<file path="src/rtl/trap_pkg.sv">
// Shared types and constants for the trap/mode-change controller.
package trap_pkg;

  typedef enum logic [1:0] {
    IDLE,
    ISSUE,
    DRAIN
  } trap_state_e;

  localparam logic [1:0] VEC_DIRECT   = 2'd0;
  localparam logic [1:0] VEC_VECTORED = 2'd1;
  localparam int         CAUSE_MSB    = 31;

endpackage

</file>
<file path="src/rtl/prio_enc.sv">
// Lowest-index-wins priority encoder: index, one-hot and valid of the winning request.
module prio_enc #(
  parameter int N     = 8,
  parameter int IDX_W = 4
) (
  input  logic [N-1:0]     req,
  output logic [IDX_W-1:0] idx,
  output logic [N-1:0]     onehot,
  output logic             valid
);

  // Scan from the top down so the lowest set index is the last one written.
  always_comb begin
    idx    = '0;
    onehot = '0;
    valid  = 1'b0;
    for (int i = N - 1; i >= 0; i--) begin
      if (req[i]) begin
        idx       = IDX_W'(i);
        onehot    = '0;
        onehot[i] = 1'b1;
        valid     = 1'b1;
      end
    end
  end

endmodule

</file>
<file path="src/rtl/trap_ctrl.sv">
// Trap and mode-change controller: captures the pipeline tail, prioritises exceptions
// over pending interrupts and holds a trap until the front end acknowledges it.
module trap_ctrl
  import trap_pkg::*;
#(
  parameter int STAGES  = 6,
  parameter int NUM_INT = 8,
  parameter int CODE_W  = 4
) (
  input  logic                CLK,
  input  logic                RST_N,
  input  logic                FLUSH,
  input  logic                MMU_WAIT,
  input  logic [STAGES*32-1:0] STAGE_PC,
  input  logic                EXC_EN,
  input  logic [CODE_W-1:0]   EXC_CODE,
  input  logic                CHMODE_DO_IN,
  input  logic [1:0]          CHMODE_TRANS_TO_IN,
  input  logic                INT_ALLOW,
  input  logic [NUM_INT-1:0]  INT_REQ,
  input  logic [NUM_INT-1:0]  INT_MASK,
  input  logic [NUM_INT-1:0]  INT_CLR,
  input  logic [1:0]          TRAP_VEC_MODE,
  input  logic [31:0]         TRAP_VEC_BASE,
  input  logic                TRAP_ACK,
  output logic                TRAP_EN,
  output logic [31:0]         TRAP_PC,
  output logic [31:0]         TRAP_CODE,
  output logic [31:0]         TRAP_JMP_TO,
  output logic                CHMODE_DO,
  output logic [1:0]          CHMODE_TRANS_TO,
  output logic [31:0]         CHMODE_JMP_TO,
  output logic [NUM_INT-1:0]  INT_PENDING
);

  logic [STAGES*32-1:0] pc_q;
  logic                 exc_en_q;
  logic [CODE_W-1:0]    exc_code_q;
  logic                 chm_do_q;
  logic [1:0]           chm_to_q;
  logic [1:0]           vec_mode_q;
  logic [31:0]          vec_base_q;
  logic                 allow_q;
  logic [NUM_INT-1:0]   pend_q;
  trap_state_e          state_q;
  logic                 is_int_q;
  logic [NUM_INT-1:0]   taken_oh_q;

  logic [NUM_INT-1:0]   eligible;
  logic [CODE_W-1:0]    int_idx;
  logic [NUM_INT-1:0]   int_oh;
  logic                 int_valid;
  logic                 trap_req;
  logic                 ack_ok;
  logic                 chm_gate;
  logic [NUM_INT-1:0]   taken;
  logic [31:0]          sel_pc;
  logic [31:0]          next_code;
  logic [31:0]          next_jmp;

  assign eligible = allow_q ? (pend_q & INT_MASK) : '0;

  prio_enc #(.N(NUM_INT), .IDX_W(CODE_W)) u_prio (
    .req   (eligible),
    .idx   (int_idx),
    .onehot(int_oh),
    .valid (int_valid)
  );

  assign trap_req    = exc_en_q | int_valid;
  assign ack_ok      = (state_q == ISSUE) && TRAP_ACK && !MMU_WAIT;
  assign taken       = (ack_ok && is_int_q) ? taken_oh_q : '0;
  assign chm_gate    = (state_q == IDLE) && !trap_req;
  assign INT_PENDING = pend_q;

  always_comb begin
    sel_pc = '0;
    for (int i = STAGES - 1; i >= 0; i--) begin
      if (pc_q[32*i +: 32] != 32'd0) sel_pc = pc_q[32*i +: 32];
    end
    next_code = exc_en_q ? 32'(exc_code_q) : 32'(int_idx);
    next_code[CAUSE_MSB] = !exc_en_q;
    next_jmp = vec_base_q;
    if (vec_mode_q == VEC_VECTORED && !exc_en_q)
      next_jmp = vec_base_q + (32'(int_idx) << 2);
  end

  always_ff @(posedge CLK or negedge RST_N) begin
    if (!RST_N) begin
      pc_q       <= '0;
      exc_en_q   <= 1'b0;
      exc_code_q <= '0;
      chm_do_q   <= 1'b0;
      chm_to_q   <= '0;
      vec_mode_q <= '0;
      vec_base_q <= '0;
      allow_q    <= 1'b0;
    end else if (!MMU_WAIT) begin
      if (FLUSH) begin
        pc_q       <= '0;
        exc_en_q   <= 1'b0;
        exc_code_q <= '0;
        chm_do_q   <= 1'b0;
        chm_to_q   <= '0;
        vec_mode_q <= '0;
        vec_base_q <= '0;
        allow_q    <= 1'b0;
      end else begin
        pc_q       <= STAGE_PC;
        exc_en_q   <= EXC_EN;
        exc_code_q <= EXC_CODE;
        chm_do_q   <= CHMODE_DO_IN;
        chm_to_q   <= CHMODE_TRANS_TO_IN;
        vec_mode_q <= TRAP_VEC_MODE;
        vec_base_q <= TRAP_VEC_BASE;
        allow_q    <= INT_ALLOW;
      end
    end
  end

  // Pending bits keep tracking requests through MMU stalls; a new request beats a clear.
  always_ff @(posedge CLK or negedge RST_N) begin
    if (!RST_N) pend_q <= '0;
    else        pend_q <= (pend_q & ~INT_CLR & ~taken) | INT_REQ;
  end

  always_ff @(posedge CLK or negedge RST_N) begin
    if (!RST_N) begin
      state_q     <= IDLE;
      TRAP_EN     <= 1'b0;
      TRAP_PC     <= '0;
      TRAP_CODE   <= '0;
      TRAP_JMP_TO <= '0;
      is_int_q    <= 1'b0;
      taken_oh_q  <= '0;
    end else if (!MMU_WAIT) begin
      case (state_q)
        IDLE: begin
          if (trap_req) begin
            state_q     <= ISSUE;
            TRAP_EN     <= 1'b1;
            TRAP_PC     <= sel_pc;
            TRAP_CODE   <= next_code;
            TRAP_JMP_TO <= next_jmp;
            is_int_q    <= !exc_en_q;
            taken_oh_q  <= exc_en_q ? '0 : int_oh;
          end
        end
        ISSUE: begin
          if (TRAP_ACK) begin
            state_q <= DRAIN;
            TRAP_EN <= 1'b0;
          end
        end
        DRAIN: begin
          if (FLUSH) state_q <= IDLE;
        end
        default: begin
          state_q <= IDLE;
          TRAP_EN <= 1'b0;
        end
      endcase
    end
  end

  // A trap issued from IDLE suppresses any mode change captured alongside it.
  always_ff @(posedge CLK or negedge RST_N) begin
    if (!RST_N) begin
      CHMODE_DO       <= 1'b0;
      CHMODE_TRANS_TO <= '0;
      CHMODE_JMP_TO   <= '0;
    end else begin
      CHMODE_DO       <= chm_gate & chm_do_q;
      CHMODE_TRANS_TO <= chm_gate ? chm_to_q : 2'd0;
      CHMODE_JMP_TO   <= chm_gate ? (pc_q[31:0] + 32'd4) : 32'd0;
    end
  end

endmodule

</file>
<file path="config.mk">
export PLATFORM = ihp-sg13g2
export DESIGN_NAME = trap_ctrl
export DESIGN_NICKNAME = d
export VERILOG_FILES = /design/src/rtl/trap_pkg.sv /design/src/rtl/prio_enc.sv /design/src/rtl/trap_ctrl.sv
export SDC_FILE = /design/constraint.sdc
export NUM_CORES = 1
export LEC_CHECK = 0
export BUFFER_PORTS_ARGS = -buffer_cell sg13g2_buf_4
export CAP_MARGIN = 10
export CORE_ASPECT_RATIO = 0.8
export CORE_MARGIN = 20
export CORE_UTILIZATION = 37
export DETAILED_ROUTE_END_ITERATION = 16
export PLACE_DENSITY_LB_ADDON = 0.25
export SLEW_MARGIN = 20
export SYNTH_ARGS = -nofsm -noshare
export SYNTH_HDL_FRONTEND = slang
export SYNTH_SLANG_ARGS = --single-unit
</file>
<file path="constraint.sdc">
create_clock -name CLK -period 1.9 [get_ports CLK]
set_input_delay 0.38 -clock CLK [delete_from_list [all_inputs] [get_ports CLK]]
set_output_delay 0.38 -clock CLK [all_outputs]
set_load 0.005 [all_outputs]
</file>
Word-level counts from Yosys, hierarchy flattened
Cells that the tools add are included.
{"block": "op_classes", "addsub": 2, "eq_ne": 6, "n_mux": 52, "bitwise_logic": 10, "n_reduce_logical": 18}
{"op": "$mux W32", "n": 9}
{"op": "$mux W192", "n": 1}
{"op": "$reduce_bool A32 Y1", "n": 6}
{"op": "$mux W8", "n": 11}
{"op": "$add A32 B3 Y32 const B", "n": 1}
{"op": "$add A32 B6 Y32", "n": 1}
{"op": "$and A8 B8 Y8", "n": 3}
{"op": "$mux W3", "n": 8}
{"op": "$not A8 Y8", "n": 2}
{"op": "$mux W1", "n": 13}
{"op": "$mux W2", "n": 6}
{"op": "$mux W4", "n": 2}
{"op": "$or A8 B8 Y8", "n": 1}
{"op": "$reduce_and A4 Y1", "n": 2}
{"op": "$ne A2 B2 Y1 const B", "n": 3}
{"op": "$pmux W2 S3", "n": 1}
{"op": "$logic_and A1 B1 Y1", "n": 5}
{"op": "$eq A2 B1 Y1 const B", "n": 2}
{"op": "$logic_not A1 Y1", "n": 3}
{"op": "$pmux W1 S3", "n": 1}
{"op": "$reduce_and A3 Y1", "n": 1}
{"op": "$eq A2 B2 Y1 const B", "n": 1}
{"op": "$logic_not A2 Y1", "n": 1}
{"op": "$not A1 Y1", "n": 2}
{"op": "other kinds (2)", "n": 2}
{"block": "totals", "regBits": 386, "input_bits": 264, "output_inout_bits": 140, "elab_cells": 107}

Longest topological paths before layout
Gate-level depths: netlist of the first run.
{"block": "depth", "ltp_word": 14, "mapped_depth": 13}

Cells and area by module
A second synthesis of the first run with hierarchy kept.
{"block": "hier_totals", "hier_cells": 2132, "area_unflattened_um2": 34209.9}
{"mod": "trap_ctrl", "n_inst": 1, "cells_per_inst": 2102, "area_each_um2": 33955.9, "seq_area_each_um2": 17538.0}
{"mod": "prio_enc", "n_inst": 1, "cells_per_inst": 30, "area_each_um2": 254.0, "seq_area_each_um2": 0.0}

Worst setup path after synthesis of the first run
No wires, ideal clock.
{"block": "synth_timing", "path_type": "input to register", "start": "input port INT_MASK[4]", "end": "register TRAP_JMP_TO[29]", "t_arrival_ns": 1.513, "t_required_ns": 1.781, "slack_ns": 0.268, "stages": 11, "n_path_buf": 3, "path_cell_list": "nand2_1 -> nand4_1 -> a221oi_1 -> buf_2 -> nand3_1 -> a21oi_2 -> a21oi_1 -> buf_4 -> buf_8 -> or4_1 -> nand3_1"}
{"block": "synth_via", "elab_chain_len": 9, "word_cells_on_any_way": 16}
{"element": "start, declared", "line": "trap_ctrl.sv:21", "source": "input logic [NUM_INT-1:0] INT_MASK,"}
{"element": "$and A8 B8 Y8 *", "line": "trap_ctrl.sv:61", "source": "assign eligible = allow_q ? (pend_q & INT_MASK) : '0;"}
{"element": "$mux W8 *", "line": "trap_ctrl.sv:61"}
{"element": "$mux W3 or $mux W1 (tied branches) (5 in series)", "line": "prio_enc.sv:18", "source": "if (req[i]) begin"}
{"element": "$add A32 B6 Y32 or $or A1 B1 Y1 (tied branches)", "line": "trap_ctrl.sv:85, trap_ctrl.sv:70"}
{"element": "$mux W32 or $reduce_and A3 Y1 (tied branches)"}
{"element": "end signal, assigned", "line": "trap_ctrl.sv:144", "source": "TRAP_JMP_TO <= next_jmp;"}
{"element": "end, declared", "line": "trap_ctrl.sv:29", "source": "output logic [31:0] TRAP_JMP_TO,"}
Mark *: on every way between the ends. The rest lies on a longest branch, timed or not.
A chain may end at the register's enable or synchronous reset.

Final worst setup path of the first run
{"block": "layout_timing", "start": "register allow_q", "end": "register TRAP_PC[18]"}
{"block": "layout_via", "elab_chain_len": 11}
{"element": "start, declared", "line": "trap_ctrl.sv:43", "source": "logic allow_q;"}
{"element": "start signal, assigned", "line": "trap_ctrl.sv:97", "source": "allow_q <= 1'b0;"}
{"element": "start signal, assigned", "line": "trap_ctrl.sv:107", "source": "allow_q <= 1'b0;"}
{"element": "start signal, assigned", "line": "trap_ctrl.sv:116", "source": "allow_q <= INT_ALLOW;"}
{"element": "$mux W8 *", "line": "trap_ctrl.sv:61"}
{"element": "$mux W1 (7 in series)", "line": "prio_enc.sv:18"}
{"element": "$mux W1 *", "line": "prio_enc.sv:18"}
{"element": "$or A1 B1 Y1 *", "line": "trap_ctrl.sv:70", "source": "assign trap_req = exc_en_q | int_valid;"}
{"element": "$reduce_and A3 Y1 (no line) *"}
{"element": "end signal, assigned", "line": "trap_ctrl.sv:142", "source": "TRAP_PC <= sel_pc;"}
{"element": "end, declared", "line": "trap_ctrl.sv:27", "source": "output logic [31:0] TRAP_PC,"}
Marked as above.

==> results.cfg, run 1 <==
[final_layout]
area_growth_pct = 26.9
fillCellCount = 5012
drive_above_1_share = 0.196
final_common_cell = buf_4
layout_common_cells = buf_4, dfrbpq_1, nand2_1
stdcell_area_um2 = 41200
nets = 2785
antenna_cells = 0

[drt]
first_pass_iters = 5
wl_um = 84800
wl_metal2_um = 49400
wl_metal4_um = 2110
drcViolationCount = 0
wl_per_cell_um = 33.6
metal3WireLength_um = 33300
vias_per_cell = 6.17
vias = 15600
ant_nets = 0
drtIter0Drc = 817

[sta]
rsz0062_at_grt = false
tns_ns = 0
drv_fanout = 0
period_needed_ns = 1.73
fin_crit_sh = 0.911
hold_viol = 0
finalSetupViolCount = 0
worstMarginPinSlew_ns = 0.320
slew-limit-headroom = 0.872
timing.hold.ws_ns = 0.272
fin_skew_ns = 0.00667
setup_slack_ns = 0.169
slew_viol_final = 0
max_freq_mhz = 578

[pwr]
p_leak_nw = 3110
power.share.sequential = 0.559
switching_share = 0.194
clkPwrFrac = 0.303
power_density_nw_per_um2 = 533
pwr-share-comb = 0.137
finalPower_w = 0.0219
p_int_w = 0.0177
p_sw_w = 0.00426
vdd_drop_max_v = 0.00970

[worst_hold_path]
min_path_type = reg2reg

[critical_path]
end_kind = flip-flop
critical-path-max-stage-delay_ns = 0.27
slowest_stage = nor4_1
critPathKind = reg2reg
cp_top_family = buffers and inverters
crit_fanout = 8
cp_common_cell = buf_1
start_kind = flip-flop
required_ns = 2.06
path_cells = inv_1 > a21oi_1 > buf_1 > nor3_1 > nor4_1 > buf_8 > buf_4 > buf_1 > and2_1 > a221oi_1 > nand2_1
crit_arrival_ns = 1.89
path_buf_inv = 5

[logic_synthesis]
syn_area_um2 = 32500
synthDistinctLibCells = 36
synth_cells = 1995
synthFlopType = dfrbpq_1
yosys_warnings = 1
seq_area_frac_synth = 0.540
postSynthAreaPerCell_um2 = 16.3
yosys_register_bits = 358

[die]
die_w_um = 371
initial_core_util = 0.376
core_um2 = 86300
tap-cell-count = 0
dieArea_um2 = 113000
rows = 69
ios = 404
die_y_um = 305

[global_route]
grt_pass1_vias = 16100
grt_max_degree = 9
grt_busiest_layer = Metal2
grt.metal3_usage = 0.135
grt_use_metal2 = 0.256
grt_pass1_wl_um = 123000
overflow = 0
grtUsageTotal = 0.0950
grt_use_metal4 = 0.00108
antenna_found_initial = 0

[run]
drv_cap = 0

[place]
dp_slack_ns = -0.0430
portBuffers = 376
dpl_cell_area_um2 = 38600
dpl.hpwl_um = 70300
gp_congestion = 0.535

[clock_network]
cts_buffers = 54
h-tree-depth = 3
clk_path_buf_depth = 3
ctsHoldBuffers = 0
clk_pin_slew_ns = 0.03
cts.sinks = 358
clk_latency_ns = 0.28
cts_tree = built
clockRootBuffer = buf_16

[outcome]
outcome = completed
-- area by class of cell --
cell class	instances	area, um2	share of cell area
tie	27	196	0.00476
multi-input combinational	1380	12800	0.310
timing repair buffer	671	7930	0.192
clock inverter	1	7.26	0.000176
clock buffer	57	2590	0.0628
sequential	358	17500	0.426
inverter	29	158	0.00383
-- power by group through the flow --
| stage | clock network [W] | logic, W | registers (W) |
|---|---|---|---|
| final | 0.00665 | 0.00301 | 0.0123 |
| after global routing | 0.00695 | 0.00334 | 0.0124 |
| after CTS | 0.00669 | 0.00309 | 0.0123 |
| after detailed placement | 0 | 0.00308 | 0.0124 |
| after global placement | 0 | 0.00305 | 0.0123 |
| after floorplan | 0 | 0.00127 | 0.0121 |
-- layer usage --
layer,vias to the layer above,part of all wire
Metal1,8015,-
Metal2,7267,0.58
Metal3,297,0.39
Metal4,0,0.025
Metal5,-,0
-- flip-flops by register name, summed over array words and instances (netlist names), 2 cells and up --
name / cells
pc_q: 192
CHMODE_JMP_TO: 32
TRAP_JMP_TO: 32
TRAP_PC: 32
vec_base_q: 32
INT_PENDING: 8
taken_oh_q: 8
TRAP_CODE: 4
exc_code_q: 4
CHMODE_TRANS_TO: 2
chm_to_q: 2
state_q: 2
vec_mode_q: 2
-- Yosys cell counts (all sizes together) (11+ instances only) --
| master | count | area, um2 |
|---|---|---|
| xnor2 | 20 | 290 |
| xor2 | 14 | 203 |
| and2 | 60 | 544 |
| nor2 | 89 | 657 |
| buf | 227 | 2000 |
| inv | 29 | 158 |
| dfrbpq | 358 | 17500 |
| nand3 | 52 | 472 |
| a21oi | 56 | 513 |
| nand2 | 307 | 2230 |
| nor3 | 26 | 250 |
| nand4 | 37 | 403 |
| a22oi | 14 | 152 |
| nor4 | 46 | 512 |
| nand3b | 19 | 241 |
| o21ai | 298 | 2700 |
| nand2b | 223 | 2020 |
| a21o | 45 | 572 |
| or4 | 11 | 160 |
| a221oi | 34 | 494 |
-- worst register-to-register path, stage by stage (launching register included) --
cell and delay, ns:
dfrbpq_1 0.24, inv_1 0.12, a21oi_1 0.13, buf_1 0.13, nor3_1 0.06, nor4_1 0.27
buf_8 0.18, buf_4 0.10, buf_1 0.13, and2_1 0.15, a221oi_1 0.05, nand2_1 0.04
-- path summary, 6_finish.rpt --
check / from / end / slack (ns) / depth (start not counted)
max: allow_q$_DFFE_PN0N_ / TRAP_PC[18]$_DFFE_PN0P_ / 0.17 / 11
min: chm_to_q[0]$_DFFE_PN0N_ / CHMODE_TRANS_TO[0]$_DFF_PN0_ / 0.27 / 1
max reg2reg: allow_q$_DFFE_PN0N_ / TRAP_PC[18]$_DFFE_PN0P_ / 0.17 / 11
min reg2reg: chm_to_q[0]$_DFFE_PN0N_ / CHMODE_TRANS_TO[0]$_DFF_PN0_ / 0.27 / 1
max in group asynchronous: RST_N / vec_base_q[19]$_DFFE_PN0N_ / 0.92 / 4
min in group asynchronous: RST_N / vec_base_q[24]$_DFFE_PN0N_ / 0.47 / 2
-- cells by family (layout without fill, tap and decap cells) --
logic type,after synthesis,after routing,synth area share
compound gates,447,447,0.137
other cells,1,27,0.000224
simple gates,894,894,0.239
mux,5,5,0.00279
xor+xnor,34,34,0.0152
flops,358,358,0.540
buf+inv,256,758,0.0663
-- through the flow --
step / utilization / std cells
after floorplan: - / 2021
after global placement: 0.447 / 2463
after detailed placement: 0.447 / 2464
after CTS: 0.477 / 2522
after global routing: 0.478 / 2523
final: 0.478 / 2523
-- timing repair --
| action | CTS | global route |
|---|---|---|
| setup endpoints to repair | 0 | 11 |
| gates resized for setup | 0 | 1 |
| setup buffers | 0 | 1 |
Note: power is estimated with default switching activity, not from simulation.
==> run 2: changes to the inputs <==
--- a/config.mk
+++ b/config.mk
@@ -12,6 +12,7 @@
 export CORE_UTILIZATION = 37
 export DETAILED_ROUTE_END_ITERATION = 16
 export PLACE_DENSITY_LB_ADDON = 0.25
+export REMOVE_ABC_BUFFERS = 1
 export SLEW_MARGIN = 20
 export SYNTH_ARGS = -nofsm -noshare
 export SYNTH_HDL_FRONTEND = slang
==> run 2 against run 1 <==
Effect of this change:
- first-iteration DRC count rose by 4.9%
- die area did not move
- critical path type unchanged
- worst hold slack got worse by 0.0070 ns
==> results.cfg, run 2 (same netlist as run 1, synthesis figures left out) <==
[critical_path]
end_kind = flip-flop
rr_worst_depth = 11
required_ns = 2.06
start_kind = flip-flop
reg2reg_setup_slack_ns = 0.15
r2r-start = INT_PENDING[5]$_DFF_PN0_
crit_fanout = 8
crit_start = INT_PENDING[5]$_DFF_PN0_
crit_arrival_ns = 1.91
critPathKind = reg2reg
r2r-end = TRAP_JMP_TO[15]$_DFFE_PN0P_

[pwr]
p_int_w = 0.0177
vdd_drop_max_v = 0.0101
power.share.sequential = 0.562
switching_share = 0.192
finalPower_w = 0.0219
p_sw_w = 0.00419
power_density_nw_per_um2 = 529
pwr-share-comb = 0.135
p_leak_nw = 3110
clkPwrFrac = 0.304

[place]
gp_congestion = 0.528
portBuffers = 376
dpl.hpwl_um = 67500

[drt]
ant_nets = 0
first_pass_iters = 6
vias_per_cell = 6.17
vias = 15600
wl_um = 82400
drcViolationCount = 0
drtIter0Drc = 857
wl_per_cell_um = 32.5

[global_route]
grtUsageTotal = 0.0924
grt_max_degree = 9
grt_pass1_wl_um = 121000
overflow = 0
grt_pass1_vias = 16100
antenna_found_initial = 0

[final_layout]
layout_common_cells = buf_4, dfrbpq_1, nand2_1
drive_above_1_share = 0.198
area_growth_pct = 27.2
final_common_cell = buf_4
nets = 2797
largest_reg_flops = 192
antenna_cells = 0
top_register = pc_q

[worst_hold_path]
min_path_type = in2reg
hold_end = vec_base_q[22]$_DFFE_PN0N_
hp-start = TRAP_VEC_BASE[22]
whs_path_depth = 3

[clock_network]
ctsHoldBuffers = 0
clockRootBuffer = buf_16
clk_pin_slew_ns = 0.03
clk_path_buf_depth = 3
cts_tree = built
cts.sinks = 358
clk_latency_ns = 0.29
h-tree-depth = 3
cts_buffers = 54

[sta]
rsz0062_at_grt = false
slew_viol_final = 0
slew-limit-headroom = 0.880
fin_crit_sh = 0.920
tns_ns = 0
worstMarginPinSlew_ns = 0.301
max_freq_mhz = 572
fin_skew_ns = 0.00992
hold_viol = 0
finalSetupViolCount = 0
drv_fanout = 0
period_needed_ns = 1.75

[die]
die_w_um = 371
ios = 404
tap-cell-count = 0
initial_core_util = 0.376
core_um2 = 86300
rows = 69
die_y_um = 305
dieArea_um2 = 113000

[run]
drv_cap = 0

[outcome]
outcome = completed
==> run 2: cell types whose count changed in the layout (fill, tap and decap cells not counted), sizes merged <==
cell  delta
buf     +12
==> run 2: worst max-delay path by stage <==
stage                                        to  slack, ns
global route            TRAP_PC[21]$_DFFE_PN0P_       0.01
detailed placement  TRAP_JMP_TO[15]$_DFFE_PN0P_      -0.07
finish              TRAP_JMP_TO[15]$_DFFE_PN0P_       0.15
global placement        TRAP_PC[26]$_DFFE_PN0P_      -0.05
floorplan                TRAP_PC[0]$_DFFE_PN0P_      -3.56
CTS                     TRAP_PC[23]$_DFFE_PN0P_       0.04
==> run 2: area by class of cell <==
class / instances / area (um2)
Fill cell: 4951 / 45000
Sequential cell: 358 / 17500
Multi-Input combinational cell: 1380 / 12800
Timing Repair Buffer: 683 / 8030
Clock buffer: 57 / 2590
Tie cell: 27 / 196
Inverter: 29 / 158
Clock inverter: 1 / 7.26
==> run 2: power by group through the flow <==
stage / combinational [W] / sequential [W] / clock, W
finish: 0.00295 / 0.0123 / 0.00664
CTS: 0.00299 / 0.0123 / 0.00669
global placement: 0.00293 / 0.0123 / 0
floorplan: 0.00103 / 0.0121 / 0
global route: 0.00325 / 0.0124 / 0.00695
detailed placement: 0.00298 / 0.0124 / 0
==> run 2: worst max-delay path: stages (launching register included) <==
cell,delay [ns]
dfrbpq_1,0.23
a22oi_1,0.14
a21oi_1,0.17
buf_1,0.12
nor2b_2,0.14
o21ai_1,0.12
nor2b_1,0.12
a21oi_1,0.11
buf_4,0.12
buf_1,0.12
or4_1,0.20
nand3_1,0.05
==> run 2: repair_timing <==
| action | in CTS | in global routing |
|---|---|---|
| setup buffers | 0 | 2 |
| gates resized for setup | 0 | 5 |
| setup endpoints to repair | 0 | 49 |
==> run 2: routing by layer <==
metal	wire, um	part of all wire	GRT usage	up-vias
Metal2	45600	0.55	0.237	7183
Metal5	11	0.00013	0	-
Metal3	34000	0.41	0.140	389
Metal4	2720	0.033	0.00287	6
Metal1	-	-	-	8059
==> run 2: metrics by stage <==
stage	worst slack [ns]	hold slack, ns	util	std cells	instance area (um2)
global placement	-0.0485	0.260	0.448	2475	38700
detailed placement	-0.0749	0.264	0.448	2475	38700
finish	0.152	0.265	0.479	2535	41300
global route	0.0101	0.214	0.479	2535	41300
CTS	0.0390	0.214	0.478	2533	41300
floorplan	-3.56	0.255	-	1794	30700
==> run 3: changes to the inputs <==
==> constraint.sdc (replaced) <==
create_clock -name CLK -period 1.85 [get_ports CLK]
set_input_delay 0.37 -clock CLK [delete_from_list [all_inputs] [get_ports CLK]]
set_output_delay 0.37 -clock CLK [all_outputs]
set_load 0.005 [all_outputs]
==> run 3 against run 2 <==
Effect of this change:
- clock-buffer cell count is the same
- non-clock buffer count increased by 17
- clock skew down 0.0011 ns
- worst hold slack got worse by 0.0035 ns
- critical path depth decreased by 1
==> results.cfg, run 3 (same netlist as run 1, synthesis figures left out) <==
[critical_path]
r2r-start = INT_PENDING[4]$_DFF_PN0_
critPathKind = reg2reg
crit_fanout = 7
start_kind = flip-flop
end_kind = flip-flop
required_ns = 2.01
r2r-end = TRAP_JMP_TO[10]$_DFFE_PN0P_
reg2reg_setup_slack_ns = 0.16
rr_worst_depth = 10
crit_arrival_ns = 1.84

[global_route]
grt_pass1_wl_um = 120000
antenna_found_initial = 0
overflow = 0
grt_use_metal2 = 0.236
grt_use_metal4 = 0.00257
grtUsageTotal = 0.0916
grt.metal3_usage = 0.138
grt_busiest_layer = Metal2
grt_pass1_vias = 16100
grt_max_degree = 9

[pwr]
finalPower_w = 0.0225
vdd_drop_max_v = 0.0178
p_leak_nw = 3080
power_density_nw_per_um2 = 541

[clock_network]
clk_path_buf_depth = 3
cts_tree = built
ctsHoldBuffers = 0
clk_latency_ns = 0.28
clockRootBuffer = buf_16
cts.sinks = 358
clk_pin_slew_ns = 0.03
cts_buffers = 54
h-tree-depth = 3

[die]
dieArea_um2 = 113000
core_um2 = 86300
initial_core_util = 0.376
rows = 69
ios = 404
tap-cell-count = 0
die_w_um = 371
die_y_um = 305

[drt]
first_pass_iters = 4
vias_per_cell = 6.09
ant_nets = 0
drcViolationCount = 0
vias = 15500
wl_um = 81900
wl_per_cell_um = 32.1
drtIter0Drc = 800

[final_layout]
area_growth_pct = 27.9
fin_cells = 2552
layout_common_cells = buf_4, dfrbpq_1, nand2_1
drive_above_1_share = 0.200
nets = 2814
largest_reg_flops = 192
post-route-util = 0.481
fillCellCount = 5046
antenna_cells = 0
final_common_cell = buf_4
top_register = pc_q

[place]
gp_congestion = 0.523
dpl.hpwl_um = 67900
dp_slack_ns = -0.0955
dp.cells = 2493
portBuffers = 376

[sta]
period_needed_ns = 1.69
finalSetupViolCount = 0
slew_viol_final = 0
drv_fanout = 0
worstMarginPinSlew_ns = 0.291
tns_ns = 0
setup_slack_ns = 0.162
hold_viol = 0
max_freq_mhz = 592
rsz0062_at_grt = false
slew-limit-headroom = 0.884
fin_skew_ns = 0.00881
fin_crit_sh = 0.913

[worst_hold_path]
whs_path_depth = 3
hp-start = TRAP_VEC_BASE[22]
hold_end = vec_base_q[22]$_DFFE_PN0N_
min_path_type = in2reg

[outcome]
outcome = completed

[run]
drv_cap = 0
[run 3: cell count changes in the layout (fill, tap and decap cells not counted), sizes merged]
cell	delta
buf	+17
[run 3: final cells by class]
cell class | instances | area (um2) | area share
multi-input combinational | 1380 | 12800 | 0.308
clock buffer | 57 | 2590 | 0.0623
tie | 27 | 196 | 0.00472
inverter | 29 | 158 | 0.00380
timing repair buffer | 700 | 8230 | 0.198
clock inverter | 1 | 7.26 | 0.000175
sequential | 358 | 17500 | 0.422
[run 3: per-stage QoR]
step                cell area, um2  hold WS (ns)
floorplan                    30700         0.255
global placement             38900         0.261
detailed placement           38900         0.263
CTS                          41500         0.213
global route                 41500         0.213
finish                       41500         0.261
[run 3: repair_timing]
| action | CTS | global route |
|---|---|---|
| gates resized for setup | 1 | 7 |
| pin swaps | 1 | 3 |
| endpoints found under the setup margin | 28 | 34 |
| setup buffers | 0 | 1 |
[run 3: worst max-delay path by stage]
stage                                   startpoint                           to
after CTS                     pc_q[30]$_DFFE_PN0N_      TRAP_PC[29]$_DFFE_PN0P_
final                     INT_PENDING[4]$_DFF_PN0_  TRAP_JMP_TO[10]$_DFFE_PN0P_
after global routing      INT_PENDING[4]$_DFF_PN0_  TRAP_JMP_TO[22]$_DFFE_PN0P_
after global placement         pc_q[0]$_DFFE_PN0N_      TRAP_PC[25]$_DFFE_PN0P_
after floorplan                           MMU_WAIT       TRAP_PC[0]$_DFFE_PN0P_
after detailed placement       pc_q[0]$_DFFE_PN0N_      TRAP_PC[29]$_DFFE_PN0P_
[run 3: metal layers]
metal	wire length, um	vias up
Metal1	-	8097
Metal2	46100	7122
Metal3	33500	319
Metal4	2290	5
Metal5	10	-
[run 3: worst max-delay path, stage by stage, from the launching register on]
cell	delay (ns)
dfrbpq_1	0.20
nand2_1	0.08
nand4_1	0.17
a221oi_1	0.17
buf_1	0.14
nand3_1	0.11
a21oi_2	0.12
buf_1	0.13
a21oi_1	0.19
or4_1	0.23
nand3_1	0.04
[run 3: report_power, final]
part / internal [W] / total (W) / switching [W]
Clock: 0.00448 / 0.00679 / 0.00230
Combinational: 0.00171 / 0.00307 / 0.00136
Sequential: 0.0120 / 0.0126 / 0.000604
